This design was run with a modified .lib file in place of the original IHP SG13G2 PDK's. Gate delays, capacitances and power were changed (see the excerpt below), so these are not the results of the original IHP SG13G2. The PDK's .lef, .gds and wire RC files are unchanged.

File: config.mk
export PLATFORM = ihp-sg13g2
export DESIGN_NAME = char_fifo_fwft
export DESIGN_NICKNAME = d
export VERILOG_FILES = /design/src/rtl/char_fifo_fwft.sv
export SDC_FILE = /design/constraint.sdc
export NUM_CORES = 1
export LEC_CHECK = 0
export ABC_AREA = 1
export BUFFER_PORTS_ARGS = -buffer_cell sg13g2_buf_2
export CAP_MARGIN = 20
export CORE_UTILIZATION = 62
export DETAILED_ROUTE_END_ITERATION = 10
export LIB_FILES = /design/modified/sg13g2_stdcell_typ_1p20V_25C.lib
export PLACE_DENSITY = 0.82
export SYNTH_ARGS = -nofsm -noshare
export SYNTH_HDL_FRONTEND = slang
export SYNTH_SLANG_ARGS = --single-unit
File: constraint.sdc
create_clock -name clk_tx -period 1.9 [get_ports clk_tx]
set_input_delay 0.095 -clock clk_tx [delete_from_list [all_inputs] [get_ports clk_tx]]
set_output_delay 0.095 -clock clk_tx [all_outputs]
set_load 0.02 [all_outputs]
File: src/rtl/char_fifo_fwft.sv
// First-word-fall-through character FIFO feeding the UART transmitter.
// Define CHAR_FIFO_OVF_EN to add the sticky char_fifo_ovf dropped-write flag.
module char_fifo_fwft #(
   parameter int unsigned ADDR_WIDTH = 4
) (
   input  logic       clk_tx,
   input  logic       rst_clk_tx,
   input  logic [7:0] char_fifo_din,
   input  logic       char_fifo_wr_en,
   output logic       char_fifo_full,
   output logic       char_fifo_empty,
   output logic [7:0] char_fifo_dout,
`ifdef CHAR_FIFO_OVF_EN
   output logic       char_fifo_ovf,
`endif
   input  logic       char_fifo_rd_en
);

   localparam int unsigned DEPTH = 2 ** ADDR_WIDTH;
   localparam logic [ADDR_WIDTH:0] PTR_ONE = {{ADDR_WIDTH{1'b0}}, 1'b1};

   logic [7:0]          mem [DEPTH];
   logic [ADDR_WIDTH:0] wr_ptr;
   logic [ADDR_WIDTH:0] rd_ptr;
   logic                wr_accept;
   logic                rd_accept;

   // Extra pointer MSB distinguishes full from empty when the addresses match.
   always_comb begin
      char_fifo_empty = (wr_ptr == rd_ptr);
      char_fifo_full  = (wr_ptr[ADDR_WIDTH-1:0] == rd_ptr[ADDR_WIDTH-1:0]) &&
                        (wr_ptr[ADDR_WIDTH] != rd_ptr[ADDR_WIDTH]);
      wr_accept       = char_fifo_wr_en && !char_fifo_full;
      rd_accept       = char_fifo_rd_en && !char_fifo_empty;
      char_fifo_dout  = char_fifo_empty ? '0 : mem[rd_ptr[ADDR_WIDTH-1:0]];
   end

   always_ff @(posedge clk_tx) begin
      if (rst_clk_tx) begin
         wr_ptr <= '0;
         rd_ptr <= '0;
      end else begin
         if (wr_accept) begin
            wr_ptr <= wr_ptr + PTR_ONE;
         end
         if (rd_accept) begin
            rd_ptr <= rd_ptr + PTR_ONE;
         end
      end
   end

   // Storage is not reset; the write is gated so a reset cycle leaves it untouched.
   always_ff @(posedge clk_tx) begin
      if (!rst_clk_tx && wr_accept) begin
         mem[wr_ptr[ADDR_WIDTH-1:0]] <= char_fifo_din;
      end
   end

`ifdef CHAR_FIFO_OVF_EN
   always_ff @(posedge clk_tx) begin
      if (rst_clk_tx) begin
         char_fifo_ovf <= 1'b0;
      end else if (char_fifo_wr_en && char_fifo_full) begin
         char_fifo_ovf <= 1'b1;
      end
   end
`endif

endmodule

File: ihp-sg13g2_excerpts/config.mk
# Excerpt of ihp-sg13g2/config.mk
# The design's config.mk overrides what is set with ?=.
export DONT_USE_CELLS += \
sg13g2_lgcp_1 \
sg13g2_sighold \
sg13g2_slgcp_1 \
sg13g2_dfrbp_2
export CORE_MARGIN ?= 17.5
export PLACE_DENSITY ?= 0.65
export MIN_ROUTING_LAYER    ?= Metal2
export MAX_ROUTING_LAYER    ?= Metal5
File: ihp-sg13g2_excerpts/tech.lef
# Excerpt of ihp-sg13g2/lef/sg13g2_tech.lef
LAYER Metal1
  TYPE ROUTING ;
  DIRECTION HORIZONTAL ;
  PITCH 0.42 ;
  WIDTH 0.16 ;
END Metal1
LAYER Metal2
  TYPE ROUTING ;
  DIRECTION VERTICAL ;
  PITCH 0.48 ;
  WIDTH 0.20 ;
END Metal2
LAYER Metal3
  TYPE ROUTING ;
  DIRECTION HORIZONTAL ;
  PITCH 0.42 ;
  WIDTH 0.20 ;
END Metal3
LAYER Metal4
  TYPE ROUTING ;
  DIRECTION VERTICAL ;
  PITCH 0.48 ;
  WIDTH 0.20 ;
END Metal4
LAYER Metal5
  TYPE ROUTING ;
  DIRECTION HORIZONTAL ;
  PITCH 0.42 ;
  WIDTH 0.20 ;
END Metal5
# Excerpt of ihp-sg13g2/lef/sg13g2_stdcell.lef
SITE CoreSite
  CLASS CORE ;
  SIZE 0.48 BY 3.78 ;
END CoreSite
File: ihp-sg13g2_excerpts/setRC.tcl
# Excerpt of ihp-sg13g2/setRC.tcl
# kohm/um and pF/um, for estimates until the routed wires are extracted.
set_layer_rc -layer Metal2 -resistance 2.53519E-03 -capacitance 1.69121E-04
set_layer_rc -layer Metal3 -resistance 1.54329E-03 -capacitance 1.82832E-04
set_layer_rc -layer Metal4 -resistance 6.31424E-04 -capacitance 1.66454E-04
set_layer_rc -layer Metal5 -resistance 6.84051E-04 -capacitance 8.57431E-05
set_wire_rc -signal -resistance 2.07259E-03 -capacitance 1.73072E-04
set_wire_rc -clock -resistance 2.48603E-03 -capacitance 1.44812E-04
File: ihp-sg13g2_excerpts/modified/cells.lib
/* Modified .lib (not the original IHP SG13G2 values) */
/* An excerpt, not the whole library; the values are the modified ones that the flow read. Cells:
   for some kinds of gate, the type with the most total area after synthesis of the first run. Some
   cells of the worst setup path after layout of the first run are included. Delay tables are given
   for some arcs of that path, cut to the rows and columns near its slews and loads. The other
   tables are samples, cut to their first index points. Other cells, attributes and tables are
   omitted. */
/* /design/modified/sg13g2_stdcell_typ_1p20V_25C.lib (modified) */
library (sg13g2_stdcell_typ_1p20V_25C) {
  delay_model : table_lookup;
  capacitive_load_unit (1,pf);
  leakage_power_unit : "1pW";
  time_unit : "1ns";
  voltage_unit : "1V";
  input_threshold_pct_fall : 50;
  input_threshold_pct_rise : 50;
  nom_voltage : 1.2;
  output_threshold_pct_fall : 50;
  output_threshold_pct_rise : 50;
  slew_lower_threshold_pct_fall : 20;
  slew_lower_threshold_pct_rise : 20;
  slew_upper_threshold_pct_fall : 80;
  slew_upper_threshold_pct_rise : 80;
  power_lut_template (POWER_7x7ds1) {
    variable_1 : input_transition_time;
    variable_2 : total_output_net_capacitance;
  }
  lu_table_template (TIMING_DELAY_7x7ds1) {
    variable_1 : input_net_transition;
    variable_2 : total_output_net_capacitance;
  }
  power_lut_template (passive_POWER_7x1ds1) {
    variable_1 : input_transition_time;
  }
  cell (sg13g2_a21oi_1) {
    area : 9.072;
    cell_leakage_power : 44.646;
    pin (Y) {
      direction : "output";
      function : "!((A1*A2)+B1)";
      timing () {
        related_pin : "A1";
        timing_sense : negative_unate;
        timing_type : combinational;
        cell_rise (TIMING_DELAY_7x7ds1) {
          index_1 ("0.0186, 0.0966");
          index_2 ("0.001, 0.0234");
          values ( \
            "0.0863148, 0.328814", \
            "0.133672, 0.388538" \
          );
        }
      }
    }
    pin (A1) {
      direction : "input";
      capacitance : 0.00204947;
      rise_capacitance : 0.00203043;
      fall_capacitance : 0.00206851;
    }
    pin (A2) {
      direction : "input";
      capacitance : 0.00207365;
      rise_capacitance : 0.00210516;
      fall_capacitance : 0.00204215;
    }
    pin (B1) {
      direction : "input";
      capacitance : 0.00195724;
      rise_capacitance : 0.00200518;
      fall_capacitance : 0.0019093;
    }
  }
  cell (sg13g2_buf_1) {
    area : 7.2576;
    cell_leakage_power : 62.8807;
    pin (X) {
      direction : "output";
      function : "A";
      timing () {
        related_pin : "A";
        timing_sense : positive_unate;
        timing_type : combinational;
        cell_rise (TIMING_DELAY_7x7ds1) {
          index_1 ("0.0966, 0.174");
          index_2 ("0.0234, 0.039");
          values ( \
            "0.18355, 0.237236", \
            "0.210058, 0.263642" \
          );
        }
      }
      internal_power () {
        related_pin : "A";
        rise_power (POWER_7x7ds1) {
          index_1 ("0.0186, 0.0966");
          index_2 ("0.001, 0.0234");
          values ( \
            "0.00874306, 0.00937036", \
            "0.00832787, 0.00884204" \
          );
        }
      }
    }
    pin (A) {
      direction : "input";
      capacitance : 0.00181071;
      rise_capacitance : 0.00183418;
      fall_capacitance : 0.00178724;
    }
  }
  cell (sg13g2_dfrbpq_1) {
    area : 48.9888;
    cell_leakage_power : 362.466;
    pin (Q) {
      direction : "output";
      function : "IQ";
    }
    pin (CLK) {
      direction : "input";
      capacitance : 0.00227114;
      rise_capacitance : 0.00243487;
      fall_capacitance : 0.00208012;
      internal_power () {
        rise_power (passive_POWER_7x1ds1) {
          index_1 ("0.0186, 0.0966, 0.174");
          values ( \
            "0.00972118, 0.00938124, 0.00940447" \
          );
        }
      }
    }
    pin (D) {
      direction : "input";
      capacitance : 0.00116409;
      rise_capacitance : 0.00115581;
      fall_capacitance : 0.00117237;
    }
    pin (RESET_B) {
      direction : "input";
      capacitance : 0.00417106;
      rise_capacitance : 0.0041792;
      fall_capacitance : 0.00416427;
    }
    ff (IQ,IQN) {
      clear : "RESET_B'";
      clocked_on : "CLK";
      next_state : "D";
    }
  }
  cell (sg13g2_dfrbpq_2) {
    area : 50.8032;
    pin (Q) {
      direction : "output";
      function : "IQ";
      timing () {
        related_pin : "CLK";
        timing_sense : non_unate;
        timing_type : rising_edge;
        cell_fall (TIMING_DELAY_7x7ds1) {
          index_1 ("0.0186, 0.0966, 0.174");
          index_2 ("0.001, 0.0468");
          values ( \
            "0.273545, 0.375837", \
            "0.335172, 0.437345", \
            "0.376688, 0.478854" \
          );
        }
      }
    }
    pin (CLK) {
      direction : "input";
      capacitance : 0.00227883;
      rise_capacitance : 0.00244284;
      fall_capacitance : 0.00208748;
    }
    pin (D) {
      direction : "input";
      capacitance : 0.00116709;
      rise_capacitance : 0.00115893;
      fall_capacitance : 0.00117526;
    }
    pin (RESET_B) {
      direction : "input";
      capacitance : 0.00420719;
      rise_capacitance : 0.00421569;
      fall_capacitance : 0.00420011;
    }
    ff (IQ,IQN) {
      clear : "RESET_B'";
      clocked_on : "CLK";
      next_state : "D";
    }
  }
  cell (sg13g2_inv_1) {
    area : 5.4432;
    cell_leakage_power : 26.4613;
    pin (Y) {
      direction : "output";
      function : "!(A)";
      timing () {
        related_pin : "A";
        timing_sense : negative_unate;
        timing_type : combinational;
        cell_rise (TIMING_DELAY_7x7ds1) {
          index_1 ("0.0186, 0.0966");
          index_2 ("0.001, 0.0234, 0.039");
          values ( \
            "0.0259115, 0.10697, 0.161453", \
            "0.0501901, 0.160498, 0.217151" \
          );
        }
      }
    }
    pin (A) {
      direction : "input";
      capacitance : 0.0028101;
      rise_capacitance : 0.00286082;
      fall_capacitance : 0.0027594;
    }
  }
  cell (sg13g2_nand2_1) {
    area : 7.2576;
    pin (Y) {
      direction : "output";
      function : "!(A*B)";
      timing () {
        related_pin : "A";
        timing_sense : negative_unate;
        timing_type : combinational;
        cell_fall (TIMING_DELAY_7x7ds1) {
          index_1 ("0.0186, 0.0966, 0.174, 0.3294");
          index_2 ("0.001, 0.0234");
          values ( \
            "0.0382896, 0.15766", \
            "0.0672226, 0.210311", \
            "0.0835313, 0.255521", \
            "0.105834, 0.326587" \
          );
        }
      }
    }
    pin (A) {
      direction : "input";
      capacitance : 0.00225103;
      rise_capacitance : 0.00228356;
      fall_capacitance : 0.00221849;
    }
    pin (B) {
      direction : "input";
      capacitance : 0.00232293;
      rise_capacitance : 0.0024149;
      fall_capacitance : 0.00223096;
    }
  }
  cell (sg13g2_nand3_1) {
    area : 9.072;
    cell_leakage_power : 40.105;
    pin (Y) {
      direction : "output";
      function : "!(A*B*C)";
      internal_power () {
        related_pin : "C";
        rise_power (POWER_7x7ds1) {
          index_1 ("0.0186, 0.0966, 0.174");
          index_2 ("0.001, 0.0234");
          values ( \
            "0.00335285, 0.00336984", \
            "0.00305018, 0.00321774", \
            "0.00313556, 0.00313733" \
          );
        }
      }
    }
    pin (A) {
      direction : "input";
      capacitance : 0.00224622;
      rise_capacitance : 0.00227428;
      fall_capacitance : 0.00221816;
    }
    pin (B) {
      direction : "input";
      capacitance : 0.0023474;
      rise_capacitance : 0.00242963;
      fall_capacitance : 0.00226517;
    }
    pin (C) {
      direction : "input";
      capacitance : 0.00232375;
      rise_capacitance : 0.0024182;
      fall_capacitance : 0.00222931;
    }
  }
  cell (sg13g2_nor2_1) {
    area : 7.2576;
    cell_leakage_power : 53.9003;
    pin (Y) {
      direction : "output";
      function : "!(A+B)";
      timing () {
        related_pin : "A";
        timing_sense : negative_unate;
        timing_type : combinational;
        cell_rise (TIMING_DELAY_7x7ds1) {
          index_1 ("0.0186, 0.0966, 0.174");
          index_2 ("0.001, 0.0234, 0.039");
          values ( \
            "0.070053, 0.288771, 0.438702", \
            "0.10957, 0.340747, 0.491182", \
            "0.131042, 0.386097, 0.538451" \
          );
        }
      }
    }
    pin (A) {
      direction : "input";
      capacitance : 0.00273661;
      rise_capacitance : 0.00271096;
      fall_capacitance : 0.00276226;
    }
    pin (B) {
      direction : "input";
      capacitance : 0.00262715;
      rise_capacitance : 0.00269349;
      fall_capacitance : 0.00256081;
    }
  }
  cell (sg13g2_o21ai_1) {
    area : 9.072;
    cell_leakage_power : 53.1888;
    pin (Y) {
      direction : "output";
      function : "!((A1+A2)*B1)";
      timing () {
        related_pin : "A1";
        timing_sense : negative_unate;
        timing_type : combinational;
        cell_rise (TIMING_DELAY_7x7ds1) {
          index_1 ("0.0186, 0.0966, 0.174");
          index_2 ("0.001, 0.0234, 0.039");
          values ( \
            "0.100931, 0.337677, 0.499786", \
            "0.143976, 0.386608, 0.549145", \
            "0.171965, 0.428485, 0.591616" \
          );
        }
      }
    }
    pin (A1) {
      direction : "input";
      capacitance : 0.00313554;
      rise_capacitance : 0.00322169;
      fall_capacitance : 0.0030494;
    }
    pin (A2) {
      direction : "input";
      capacitance : 0.00310676;
      rise_capacitance : 0.00328061;
      fall_capacitance : 0.0029329;
    }
    pin (B1) {
      direction : "input";
      capacitance : 0.00298496;
      rise_capacitance : 0.00306865;
      fall_capacitance : 0.00290127;
    }
  }
  cell (sg13g2_tiehi) {
    area : 7.2576;
    cell_leakage_power : 33.6783;
    pin (L_HI) {
      direction : "output";
      function : "1";
    }
  }
  cell (sg13g2_xnor2_1) {
    area : 14.5152;
    cell_leakage_power : 99.3312;
    pin (Y) {
      direction : "output";
      function : "!(A^B)";
      timing () {
        related_pin : "A";
        timing_sense : non_unate;
        timing_type : combinational;
        cell_rise (TIMING_DELAY_7x7ds1) {
          index_1 ("0.0186, 0.0966");
          index_2 ("0.001, 0.0234");
          values ( \
            "0.0571159, 0.195736", \
            "0.0860347, 0.229512" \
          );
        }
      }
    }
    pin (A) {
      direction : "input";
      capacitance : 0.00382282;
      rise_capacitance : 0.00384539;
      fall_capacitance : 0.00380025;
    }
    pin (B) {
      direction : "input";
      capacitance : 0.00346005;
      rise_capacitance : 0.00347453;
      fall_capacitance : 0.00344557;
    }
  }
}
(results with the modified .lib)
* The excerpt's cells in the synthesized netlist of the first run
Instances and area:
- dfrbpq_1 | count 142, area 6956.4 um^2
- nand3_1 | count 237, area 2150.1 um^2
- nand2_1 | count 258, area 1872.5 um^2
- buf_1 | count 54, area 391.9 um^2
- inv_1 | count 47, area 255.8 um^2
- nor2_1 | count 20, area 145.2 um^2
- xnor2_1 | count 7, area 101.6 um^2
- a21oi_1 | count 9, area 81.6 um^2
- o21ai_1 | count 8, area 72.6 um^2
- tiehi | count 1, area 7.3 um^2
- other types (10) | count 222, area 2567.4 um^2
- all cells | count 1005, area 14602.3 um^2

* Slew, load and delay along the final worst setup path of the first run
Loads are pin plus wire capacitance. Wire resistance can move a delay away from a plain table lookup.
Start of the path: kind register to output, launch clock arrival 0.4276 ns
Arc by arc:
- dfrbpq_2 | timing arc CLK->Q, transitions rise->fall, wire delay to the input 0.0000 ns, input transition 0.0303 ns, fanout 2, load capacitance 0.0229 pF, cell delay 0.3315 ns, arrival at the output 0.7591 ns
- inv_1 | timing arc A->Y, transitions fall->rise, wire delay to the input 0.0004 ns, input transition 0.0782 ns, fanout 3, load capacitance 0.0210 pF, cell delay 0.1366 ns, arrival at the output 0.8961 ns
- buf_1 | timing arc A->X, transitions rise->rise, wire delay to the input 0.0004 ns, input transition 0.1281 ns, fanout 8, load capacitance 0.0380 pF, cell delay 0.2443 ns, arrival at the output 1.1408 ns
- nand2_1 | timing arc A->Y, transitions rise->fall, wire delay to the input 0.0004 ns, input transition 0.1975 ns, fanout 1, load capacitance 0.0036 pF, cell delay 0.1080 ns, arrival at the output 1.2492 ns
- nand3_1 | timing arc A->Y, transitions fall->rise, wire delay to the input 0.0000 ns, input transition 0.0791 ns, fanout 1, load capacitance 0.0034 pF, cell delay 0.0668 ns, arrival at the output 1.3160 ns
- nand3_1 | timing arc A->Y, transitions rise->fall, wire delay to the input 0.0000 ns, input transition 0.0506 ns, fanout 1, load capacitance 0.0080 pF, cell delay 0.1246 ns, arrival at the output 1.4406 ns
- nand3_1 | timing arc B->Y, transitions fall->rise, wire delay to the input 0.0001 ns, input transition 0.1143 ns, fanout 1, load capacitance 0.0028 pF, cell delay 0.0854 ns, arrival at the output 1.5261 ns
- nand2_1 | timing arc A->Y, transitions rise->fall, wire delay to the input 0.0000 ns, input transition 0.0826 ns, fanout 1, load capacitance 0.0151 pF, cell delay 0.1490 ns, arrival at the output 1.6751 ns
- nor2_1 | timing arc A->Y, transitions fall->rise, wire delay to the input 0.0003 ns, input transition 0.1310 ns, fanout 1, load capacitance 0.0027 pF, cell delay 0.1372 ns, arrival at the output 1.8126 ns
- buf_2 | timing arc A->X, transitions rise->rise, wire delay to the input 0.0000 ns, input transition 0.0895 ns, fanout 1, load capacitance 0.0224 pF, cell delay 0.1516 ns, arrival at the output 1.9643 ns
End of the path: arrival time 1.9645 ns, data required time 1.8050 ns, slack -0.1595 ns

(results with the modified .lib)
==> metrics.log, run 1 <==
[metrics] final wirelength: 32.3 mm
[metrics] standard-cell rows: 40
[metrics] count of different cell masters after synthesis: 20
[metrics] cell family with the largest share of critical-path delay: simple AND/OR/NAND/NOR gates
[metrics] sum of internal, switching and leakage power: 10.0 mW
[metrics] ratio of final minimum period to clock period: 108%
[metrics] Post-Route Skew: 0.00903 ns
[metrics] number of H-tree branching levels: 5
[metrics] die height: 188 µm
[metrics] final worst-path setup slack: -0.160 ns
[metrics] worst-case vdd ir drop: 7.57 mV
[metrics] count of antenna diodes in the layout: 0
[metrics] first-pass GRT wire length: 49.7 mm
[metrics] total of flip-flops plus latches after synthesis: 142
[metrics] leftover overflow at the end of global routing: 0
[metrics] layout-stage area growth over the synthesis result: 25.7%
[metrics] leakage power of the design: 254 nW
[metrics] non-filler cells in the finished layout: 1,299
[metrics] RSZ-0062 raised after global routing: true
[metrics] run status: finished with violations
[metrics] Ports: 22
[metrics] number of tap cells added at floorplan: 0
[metrics] max-slew headroom at the worst pin: 79.5%
[metrics] failing checks: fanout limit, setup timing
[metrics] number of global-route vias before repair: 7,455
[metrics] insertion delay to the later sink of the worst-skew pair: 0.43 ns
[metrics] highest attainable clock frequency: 486 MHz
[metrics] layout filler cell count: 916
[metrics] Final HPWL DP: 22.0 mm
[metrics] pins over their fanout limit: 1
[metrics] initial core utilization: 63.1%
[metrics] most frequent standard cell in the layout excluding fill and tap cells: sg13g2_nand2_1
[metrics] type of element capturing the critical path: primary output
[metrics] series of cell instances along the critical path: inv_1 -> buf_1 -> nand2_1 -> nand3_1 -> nand3_1 -> nand3_1 -> nand2_1 -> nor2_1 -> buf_2
[metrics] maximum single-stage delay on the critical path: 0.33 ns
[metrics] synthesized area divided by synthesized cell count: 14.5 µm²
[metrics] most used cell along the critical path: sg13g2_nand3_1
[metrics] NumNets Final: 1,299
[metrics] remaining antenna violation count: 0
[metrics] Setup CP Type: register to primary output
[metrics] fin crit period: 2.06 ns
[metrics] floorplan core area: 23,200 µm²
[metrics] slew at the pin with the worst max-slew slack: 0.514 ns
[metrics] first-pass detailed-route iteration total: 5
[metrics] type of the most critical hold path: primary input to register
[metrics] initial antenna violation count: 0
[metrics] slowest cell on the critical path: sg13g2_dfrbpq_2
[metrics] total DRC errors in the routed layout: 0
[metrics] count of input and output buffers: 21
[metrics] clock edge transition at the registers on the reported setup and hold paths: 0.03 ns
[metrics] critical hold path startpoint: char_fifo_din[4]
[metrics] worst-path fanout max: 8
[metrics] buffer levels on the longest clock path: 3
[metrics] part of the Yosys area used for sequential elements: 47.6%
[metrics] share of layout cells above drive strength 1: 27.3%
[metrics] flop-to-flop setup slack: 0.12 ns
[metrics] routed wire length per instance: 24.9 µm
[metrics] horizontal extent of the die: 188 µm
[metrics] total non-filler cell area in the finished layout: 18,400 µm²
[metrics] maxcap violations: 0
[metrics] Num CTS Buffers: 49
[metrics] Fin. Hold Viols: 0
[metrics] Hold Path Depth: 3
[metrics] placer's final routability congestion estimate: 0.460
[metrics] synthesis warning total: 1
[metrics] ratio of routed vias to standard cells: 5.83
[metrics] Final setup violation count: 8
[metrics] placed inst area: 15,900 µm²
[metrics] count of buffering cells on the critical path with inverters included: 3
[metrics] Worst R2R Start: wr_ptr[3]
[metrics] number of clock sinks seen by CTS: 142
[metrics] CTS tree: done
[metrics] Data arrival, critical path: 1.96 ns
[metrics] violation count after the first detailed-routing iteration: 555
[metrics] final total negative setup slack: -0.909 ns
[metrics] root buf cell: sg13g2_buf_8
[metrics] maximum number of pins on one net before global-route repair: 17
[metrics] vias: 7,579
[metrics] number of pins exceeding their max-slew limit in the final report: 0
[metrics] nature of the critical path startpoint: register
[metrics] area of the mapped netlist: 14,600 µm²
[metrics] r2r worst-path depth: 11
[metrics] Worst R2R End: mem[2][2]
[metrics] number of placed instances, taps included: 1,210
[metrics] areal power density over the cells: 544 nW/µm²
[metrics] data required time of the critical path: 1.80 ns
[metrics] worst hold slack after final layout: 0.0458 ns
[metrics] most frequent cells in the layout: sg13g2_nand2_1 (243), sg13g2_nand3_1 (237), sg13g2_nand2_2 (178), sg13g2_tiehi (142), sg13g2_dfrbpq_1 (137)
[metrics] Worst Hold Endpoint: mem[8][4]
[metrics] floorplan die area: 35,500 µm²
[metrics] synthesized instance count: 1,005
[metrics] Overall Global Routing Usage: 12.1%
==> area by class of cell <==
| class | instances | area (µm²) | area share [%] |
|---|---|---|---|
| Timing Repair Buffer | 180 | 1890 | 10.3 |
| Clock buffer | 63 | 1630 | 8.88 |
| Multi-Input combinational cell | 721 | 6540 | 35.6 |
| Sequential cell | 142 | 6970 | 37.9 |
| Inverter | 51 | 299 | 1.63 |
| Tie cell | 142 | 1030 | 5.61 |
==> registers in the layout, indices dropped and copies added (netlist names), named ones only <==
signal / count
mem: 128
rd_ptr: 5
wr_ptr: 5
==> worst max-delay path by stage <==
stage,cells past startpoint,slack (ns),endpoint,from
final,9,-0.16,char_fifo_dout[5],register
after global routing,9,-0.29,char_fifo_dout[1],register
after CTS,9,-0.13,char_fifo_dout[5],register
after detailed placement,11,0.04,mem[2][5],wr_ptr[3]
after global placement,9,0.08,mem[14][4],wr_ptr[3]
after floorplan,13,0.34,mem[12][0],wr_ptr[0]
==> where the power goes <==
part / total, mW / internal [mW] / switching [mW]
sequential: 3.91 / 3.83 / 0.0832
clock: 5.03 / 4.03 / 1.00
combinational: 1.06 / 0.586 / 0.470
total: 10.0 / 8.44 / 1.56
==> per-layer routing <==
layer	share of wire, %	wire length (µm)	global-route usage, %
Metal2	50	16100	30.9
Metal3	42	13500	18.3
Metal4	8.1	2610	0.578
Metal5	0	0	0
==> repair_timing <==
item / 4_1_cts / 5_1_grt
pin swaps: 23 / 20
resized for setup: 82 / 41
setup buffers: 8 / 21
endpoints found under the hold margin: 14 / 0
setup endpoints to repair: 9 / 126
hold buffers: 6 / 0
==> tightest hold or removal path, stage by stage <==
cell            delay [ns]
sg13g2_buf_2          0.16
sg13g2_nand3_1        0.10
sg13g2_nand2_2        0.06
==> logic make-up after synthesis <==
logic type,after synthesis,share of synthesized area [%]
DFF,142,47.6
xor gates and xnor gates,9,0.895
buffers and inverters,141,8.39
AOI/OAI and AO/OA,23,1.58
and+or+nand+nor,689,41.5
other,1,0.0497
==> per-stage QoR <==
step | utilization, % | worst slack [ns]
floorplan | - | 0.338
global placement | 68.5 | 0.0807
detailed placement | 68.5 | 0.0435
CTS | 77.9 | -0.131
global route | 79.3 | -0.290
finish | 79.3 | -0.160
==> cell usage after synthesis <==
| library cell | n | share of area [%] |
|---|---|---|
| sg13g2_nand2_1 | 258 | 13 |
| sg13g2_nand3_1 | 237 | 15 |
| sg13g2_nand2_2 | 163 | 12 |
| sg13g2_dfrbpq_1 | 142 | 48 |
| sg13g2_buf_1 | 54 | 2.7 |
| sg13g2_inv_1 | 47 | 1.8 |
| sg13g2_buf_2 | 21 | 1.3 |
| sg13g2_nor2_1 | 20 | 0.99 |
| sg13g2_buf_8 | 15 | 2.4 |
| sg13g2_a21oi_1 | 9 | 0.56 |
| sg13g2_o21ai_1 | 8 | 0.50 |
| sg13g2_xnor2_1 | 7 | 0.70 |
| sg13g2_a21o_1 | 6 | 0.52 |
| sg13g2_nand2b_1 | 5 | 0.31 |
| sg13g2_nand4_1 | 5 | 0.37 |
| sg13g2_inv_2 | 3 | 0.15 |
| sg13g2_xor2_1 | 2 | 0.20 |
| sg13g2_inv_4 | 1 | 0.075 |
| sg13g2_nor2_2 | 1 | 0.075 |
| sg13g2_tiehi | 1 | 0.050 |
Power figures use the tool's default switching activity.
==> inputs of run 2 (changes only) <==
Settings changed: SETUP_SLACK_MARGIN from default to 0.15.
(results with the modified .lib)
==> run 2 against run 1 <==
Compared with the run above:
- the run still ends with fanout limit, setup timing unresolved
- core utilization is 3.7 points higher
- setup slack lost 0.043 ns
- cell area is 4.7% higher
==> metrics.log, run 2 (synthesized netlist as in run 1, its figures left out) <==
[metrics] flip-flop count of the largest register, all copies and words added: 128 (unchanged)
[metrics] Final HPWL DP: 22.0 mm (unchanged)
[metrics] data required time of the critical path: 1.80 ns (about the same)
[metrics] combinational cell fraction of total power: 11.9% (+1.3 points)
[metrics] max-slew headroom at the worst pin: 86.7% (+7.2 points)
[metrics] initial core utilization: 63.1% (unchanged)
[metrics] die height: 188 µm (unchanged)
[metrics] clock edge transition at the registers on the reported setup and hold paths: 0.03 ns (about the same)
[metrics] run status: finished with violations
[metrics] critical hold path startpoint: char_fifo_din[4]
[metrics] pins over their fanout limit: 1 (unchanged)
[metrics] CTS tree: done
[metrics] Metal2 routed wirelength after detailed routing: 18.3 mm (+13%)
[metrics] flop-to-flop setup slack: -0.02 ns (-0.14 ns)
[metrics] areal power density over the cells: 531 nW/µm² (-2.4%)
[metrics] highest attainable clock frequency: 476 MHz (-2.0%)
[metrics] power share of the sequential group: 38.4% (-0.7 points)
[metrics] initial antenna violation count: 0 (unchanged)
[metrics] most frequent standard cell in the layout excluding fill and tap cells: sg13g2_nand3_1
[metrics] end-of-flow core utilization: 83.0% (+3.7 points)
[metrics] first-pass GRT wire length: 49.8 mm (+0.20%)
[metrics] count of antenna diodes in the layout: 0 (unchanged)
[metrics] fin crit period: 2.10 ns (+0.0429 ns)
[metrics] first-pass detailed-route iteration total: 5 (unchanged)
[metrics] layout filler cell count: 751 (-18%)
[metrics] placer's final routability congestion estimate: 0.460 (unchanged)
[metrics] maximum number of pins on one net before global-route repair: 17 (unchanged)
[metrics] Overall Global Routing Usage: 12.1% (about the same)
[metrics] ratio of final minimum period to clock period: 111% (+2.3 points)
[metrics] vias: 8,288 (+9.4%)
[metrics] nature of the critical path startpoint: register
[metrics] remaining antenna violation count: 0 (unchanged)
[metrics] share of layout cells above drive strength 1: 30.3% (+2.9 points)
[metrics] Num CTS Buffers: 49 (unchanged)
[metrics] Final setup violation count: 10 (+2)
[metrics] Post-Route Skew: 0.0154 ns (+0.00639 ns)
[metrics] type of element capturing the critical path: primary output
[metrics] layout-stage area growth over the synthesis result: 31.6%
[metrics] Metal4 layer wire length in the routed design: 4.24 mm (+62%)
[metrics] switching power total: 1.65 mW (+6.2%)
[metrics] violation count after the first detailed-routing iteration: 716 (+29%)
[metrics] Fin. Hold Viols: 0 (unchanged)
[metrics] uppermost routed layer: Metal5
[metrics] number of H-tree branching levels: 5 (unchanged)
[metrics] most frequent cells in the layout: sg13g2_nand3_1 (237), sg13g2_nand2_1 (232), sg13g2_nand2_2 (189), sg13g2_tiehi (142), sg13g2_dfrbpq_1 (134)
[metrics] final worst-path setup slack: -0.202 ns (-0.0429 ns)
[metrics] number of tap cells added at floorplan: 0 (unchanged)
[metrics] area taken by flip-flops and latches: 6970 µm² (about the same)
[metrics] number of pins exceeding their max-slew limit in the final report: 0 (unchanged)
[metrics] leftover overflow at the end of global routing: 0 (unchanged)
[metrics] ratio of routed vias to standard cells: 6.29 (+7.8%)
[metrics] horizontal extent of the die: 188 µm (unchanged)
[metrics] number of clock sinks seen by CTS: 142 (unchanged)
[metrics] clock share of power: 49.7% (-0.6 points)
[metrics] number of global-route vias before repair: 7,446 (-0.12%)
[metrics] RSZ-0062 raised after global routing: true
[metrics] worst hold slack after final layout: 0.0422 ns (-0.00364 ns)
[metrics] leakage power of the design: 250 nW (-1.7%)
[metrics] floorplan die area: 35,500 µm² (unchanged)
[metrics] worst-case vdd ir drop: 9.41 mV (+24%)
[metrics] maxcap violations: 0 (unchanged)
[metrics] worst-path fanout max: 7 (-1)
[metrics] final wirelength: 37.6 mm (+17%)
[metrics] routed wire length per instance: 28.6 µm (+15%)
[metrics] Metal3 wire length: 15.0 mm (+11%)
[metrics] failing checks: fanout limit, setup timing
[metrics] internal power of the cells: 8.56 mW (+1.4%)
[metrics] Ports: 22 (unchanged)
[metrics] floorplan core area: 23,200 µm² (unchanged)
[metrics] Worst R2R Start: wr_ptr[2]
[metrics] count of input and output buffers: 21 (unchanged)
[metrics] buffer levels on the longest clock path: 3 (unchanged)
[metrics] standard-cell rows: 40 (unchanged)
[metrics] slew at the pin with the worst max-slew slack: 0.333 ns (-0.181 ns)
[metrics] area of the multi-input gates: 6580 µm² (+0.61%)
[metrics] Data arrival, critical path: 2.01 ns (+0.05 ns)
[metrics] Setup CP Type: register to primary output
[metrics] NumNets Final: 1,318 (+1.5%)
[metrics] type of the most critical hold path: primary input to register
[metrics] total DRC errors in the routed layout: 0 (unchanged)
[metrics] insertion delay to the later sink of the worst-skew pair: 0.45 ns (+0.02 ns)
[metrics] switching portion of total power: 16.2% (+0.62 points)
[metrics] root buf cell: sg13g2_buf_8
run 2: changes by cell type in the layout (fill, tap and decap cells not counted), sizes merged:
cell  previous run  this run
buf            237       256
run 2: worst max-delay path, cell delays in order (launching register included):
cell and delay (ns):
sg13g2_dfrbpq_2 0.35, sg13g2_buf_2 0.14, sg13g2_buf_8 0.11, sg13g2_buf_8 0.10, sg13g2_nand2_1 0.05, sg13g2_nand3_1 0.16
sg13g2_nand3_1 0.14, sg13g2_nand2_2 0.10, sg13g2_nor2_2 0.15, sg13g2_nor2_2 0.13, sg13g2_buf_8 0.12
run 2: metrics by stage:
stage | worst slack (ns) | power [mW] | TNS [ns] | cell area, µm² | std cells
3_5_place_dp | 0.0435 | 4.69 | 0 | 15900 | 1210
3_3_place_gp | 0.0807 | 4.66 | 0 | 15900 | 1210
2_1_floorplan | 0.338 | 4.44 | 0 | 15600 | 1146
4_1_cts | -0.131 | 9.86 | -0.703 | 18100 | 1291
5_1_grt | -0.280 | 10.4 | -2.87 | 19200 | 1318
6_report | -0.202 | 10.2 | -1.34 | 19200 | 1318
run 2: routing by layer:
layer   GRT usage (%)  up-vias
Metal1              -     3790
Metal5              0        -
Metal4          0.553       20
Metal2           31.1     3879
Metal3           18.3      599
run 2: final cells by class:
class / count / area share, %
multi-input combinational: 721 / 34.2
clock buffer: 63 / 8.49
tie: 142 / 5.36
timing repair buffer: 199 / 14.1
sequential: 142 / 36.3
inverter: 51 / 1.60
run 2: path summary, 6_finish.rpt:
check / to / depth (start not counted)
max: char_fifo_dout[0] / 10
min: mem[0][4] / 3
max reg2reg: mem[12][5] / 11
min reg2reg: mem[3][5] / 2
run 2: what timing repair did:
item / CTS / global route
hold buffers: 6 / 0
endpoints found under the hold margin: 14 / 0
setup buffers: 12 / 27
setup endpoints to repair: 115 / 136
gates resized for setup: 97 / 133
pin swaps: 23 / 58
run 2: power groups by stage:
stage / Combinational, mW / Clock (mW) / Sequential [mW]
global placement: 0.733 / 0 / 3.93
finish: 1.22 / 5.07 / 3.92
detailed placement: 0.750 / 0 / 3.94
CTS: 0.929 / 5.03 / 3.91
floorplan: 0.536 / 0 / 3.91
global route: 1.30 / 5.21 / 3.93
==> inputs of run 3 (changes only) <==
Settings changed: CORE_UTILIZATION 62 to 45, HOLD_SLACK_MARGIN from default to 0.1, PLACE_DENSITY 0.82 to default.
(results with the modified .lib)
==> run 3 against run 2 <==
Compared with the run above:
- the flow still finishes with violations (fanout limit, setup timing)
- first-iteration DRC count fell by 50%
- critical path type unchanged
- power fell by 0.83%
- critical path depth fell by 1
==> metrics.log, run 3 (synthesized netlist as in run 1, its figures left out) <==
[metrics] Ports: 22 (unchanged)
[metrics] number of global-route vias before repair: 7,219 (-3.0%)
[metrics] Setup CP Type: register to primary output
[metrics] flop-to-flop setup slack: 0.09 ns (+0.11 ns)
[metrics] NumNets Final: 1,309 (-0.68%)
[metrics] total DRC errors in the routed layout: 0 (unchanged)
[metrics] final wirelength: 31.8 mm (-15%)
[metrics] nature of the critical path startpoint: register
[metrics] vias: 7,160 (-14%)
[metrics] type of the most critical hold path: primary input to register
[metrics] Hold Path Depth: 4 (+1)
[metrics] r2r worst-path depth: 12 (+1)
[metrics] highest attainable clock frequency: 488 MHz (+2.7%)
[metrics] buffer levels on the longest clock path: 3 (unchanged)
[metrics] floorplan core area: 31,900 µm² (+38%)
[metrics] die height: 215 µm (+14%)
[metrics] sum of internal, switching and leakage power: 10.1 mW (-0.83%)
[metrics] root buf cell: sg13g2_buf_8
[metrics] max-slew headroom at the worst pin: 86.0% (-0.72 points)
[metrics] worst hold slack after final layout: 0.145 ns (+0.103 ns)
[metrics] Post-Route Skew: 0.00410 ns (-0.0113 ns)
[metrics] Metal4 layer wire length in the routed design: 1.35 mm (-68%)
[metrics] Data arrival, critical path: 1.95 ns (-0.06 ns)
[metrics] number of pins exceeding their max-slew limit in the final report: 0 (unchanged)
[metrics] routed wire length per instance: 24.3 µm (-15%)
[metrics] number of placed instances, taps included: 1,216 (+0.50%)
[metrics] ratio of routed vias to standard cells: 5.47 (-13%)
[metrics] Fin. Hold Viols: 0 (unchanged)
[metrics] count of antenna diodes in the layout: 0 (unchanged)
[metrics] Metal2 routed wirelength after detailed routing: 16.5 mm (-9.9%)
[metrics] number of tap cells added at floorplan: 0 (unchanged)
[metrics] first-pass GRT wire length: 47.7 mm (-4.1%)
[metrics] insertion delay to the later sink of the worst-skew pair: 0.44 ns (about the same)
[metrics] end-of-flow core utilization: 61.0% (-22 points)
[metrics] areal power density over the cells: 521 nW/µm² (-2.0%)
[metrics] initial antenna violation count: 0 (unchanged)
[metrics] count of input and output buffers: 21 (unchanged)
[metrics] Final setup violation count: 8 (-2)
[metrics] worst-case vdd ir drop: 11.7 mV (+24%)
[metrics] most frequent cells in the layout: sg13g2_nand3_1 (237), sg13g2_nand2_2 (236), sg13g2_nand2_1 (185), sg13g2_tiehi (142), sg13g2_dfrbpq_1 (133)
[metrics] maximum number of pins on one net before global-route repair: 17 (unchanged)
[metrics] standard-cell rows: 47 (+18%)
[metrics] placer's final routability congestion estimate: 0.469 (+1.8%)
[metrics] share of layout cells above drive strength 1: 34.5% (+4.2 points)
[metrics] final worst-path setup slack: -0.148 ns (+0.0549 ns)
[metrics] RSZ-0062 raised after global routing: true
[metrics] data required time of the critical path: 1.80 ns (about the same)
[metrics] layout-stage area growth over the synthesis result: 33.2%
[metrics] worst slack at placement: 0.0502 ns (+0.00665 ns)
[metrics] run status: finished with violations
[metrics] most frequent standard cell in the layout excluding fill and tap cells: sg13g2_nand3_1
[metrics] critical hold path startpoint: char_fifo_din[6]
[metrics] fin crit period: 2.05 ns (-0.0549 ns)
[metrics] Worst R2R Start: rd_ptr[0]
[metrics] horizontal extent of the die: 215 µm (+14%)
[metrics] initial core utilization: 45.8% (-17 points)
[metrics] ratio of final minimum period to clock period: 108% (-2.9 points)
[metrics] maxcap violations: 0 (unchanged)
[metrics] failing checks: fanout limit, setup timing
[metrics] number of clock sinks seen by CTS: 142 (unchanged)
[metrics] clock edge transition at the registers on the reported setup and hold paths: 0.03 ns (about the same)
[metrics] violation count after the first detailed-routing iteration: 361 (-50%)
[metrics] slew at the pin with the worst max-slew slack: 0.351 ns (+0.0179 ns)
[metrics] floorplan die area: 46,300 µm² (+30%)
[metrics] pins over their fanout limit: 1 (unchanged)
[metrics] first-pass detailed-route iteration total: 4 (-1)
[metrics] leftover overflow at the end of global routing: 0 (unchanged)
[metrics] number of H-tree branching levels: 5 (unchanged)
[metrics] Worst Hold Endpoint: mem[5][6]
[metrics] type of element capturing the critical path: primary output
[metrics] Num CTS Buffers: 49 (unchanged)
[metrics] Metal3 wire length: 14.0 mm (-6.8%)
[metrics] Worst R2R End: mem[7][3]
[metrics] non-filler cells in the finished layout: 1,309 (-0.68%)
[metrics] leakage power of the design: 531 nW (+110%)
[metrics] flip-flop count of the largest register, all copies and words added: 128 (unchanged)
[metrics] remaining antenna violation count: 0 (unchanged)
[metrics] Overall Global Routing Usage: 9.10% (-3.0 points)
[metrics] CTS tree: done
[metrics] worst-path fanout max: 7 (unchanged)
[metrics] Final HPWL DP: 23.2 mm (+5.8%)
run 3: stage by stage:
step | instance area, µm² | TNS (ns)
finish | 19500 | -0.853
global route | 19500 | -2.10
CTS | 18000 | -1.15
detailed placement | 15900 | 0
global placement | 15900 | 0
floorplan | 15600 | 0
run 3: area by class of cell:
cell class / count / area (µm²)
Multi-Input combinational cell: 721 / 6760
Clock buffer: 63 / 1630
Sequential cell: 142 / 6970
Tie cell: 142 / 1030
Fill cell: 1705 / 12400
Inverter: 51 / 308
Timing Repair Buffer: 190 / 2750
run 3: worst max path at each step:
stage                   endpoint  startpoint
2_1_floorplan         mem[12][0]   wr_ptr[0]
3_3_place_gp           mem[1][4]   wr_ptr[3]
3_5_place_dp           mem[1][4]   wr_ptr[3]
4_1_cts        char_fifo_dout[4]    register
5_1_grt        char_fifo_dout[2]    register
6_report       char_fifo_dout[1]    register
run 3: repair_timing:
item | 4_1_cts | 5_1_grt
pin swaps | 14 | 83
hold endpoints to repair | 20 | 0
gates resized for setup | 75 | 207
gates cloned | 0 | 0
setup buffers | 4 | 18
setup endpoints to repair | 124 | 131
hold buffers | 8 | 0
run 3: critical path, cell delays in order (launching register included):
cell	delay [ns]
sg13g2_dfrbpq_2	0.35
sg13g2_buf_8	0.13
sg13g2_buf_8	0.09
sg13g2_a21o_1	0.21
sg13g2_inv_1	0.08
sg13g2_a21oi_2	0.17
sg13g2_nor2_2	0.14
sg13g2_nor2_2	0.11
sg13g2_buf_2	0.13
sg13g2_buf_8	0.11
run 3: metal layers:
layer | GRT usage [%] | up-vias | part of all wire, %
Metal5 | 0 | - | 0
Metal4 | 0.458 | 0 | 4.2
Metal2 | 21.2 | 3190 | 52
Metal3 | 15.3 | 192 | 44
Metal1 | - | 3778 | -
run 3: power by group:
| group | internal (mW) | switching, mW | total [mW] |
|---|---|---|---|
| Clock | 4.03 | 0.951 | 4.98 |
| Sequential | 3.83 | 0.0910 | 3.92 |
| Combinational | 0.741 | 0.487 | 1.23 |
| Total | 8.60 | 1.53 | 10.1 |
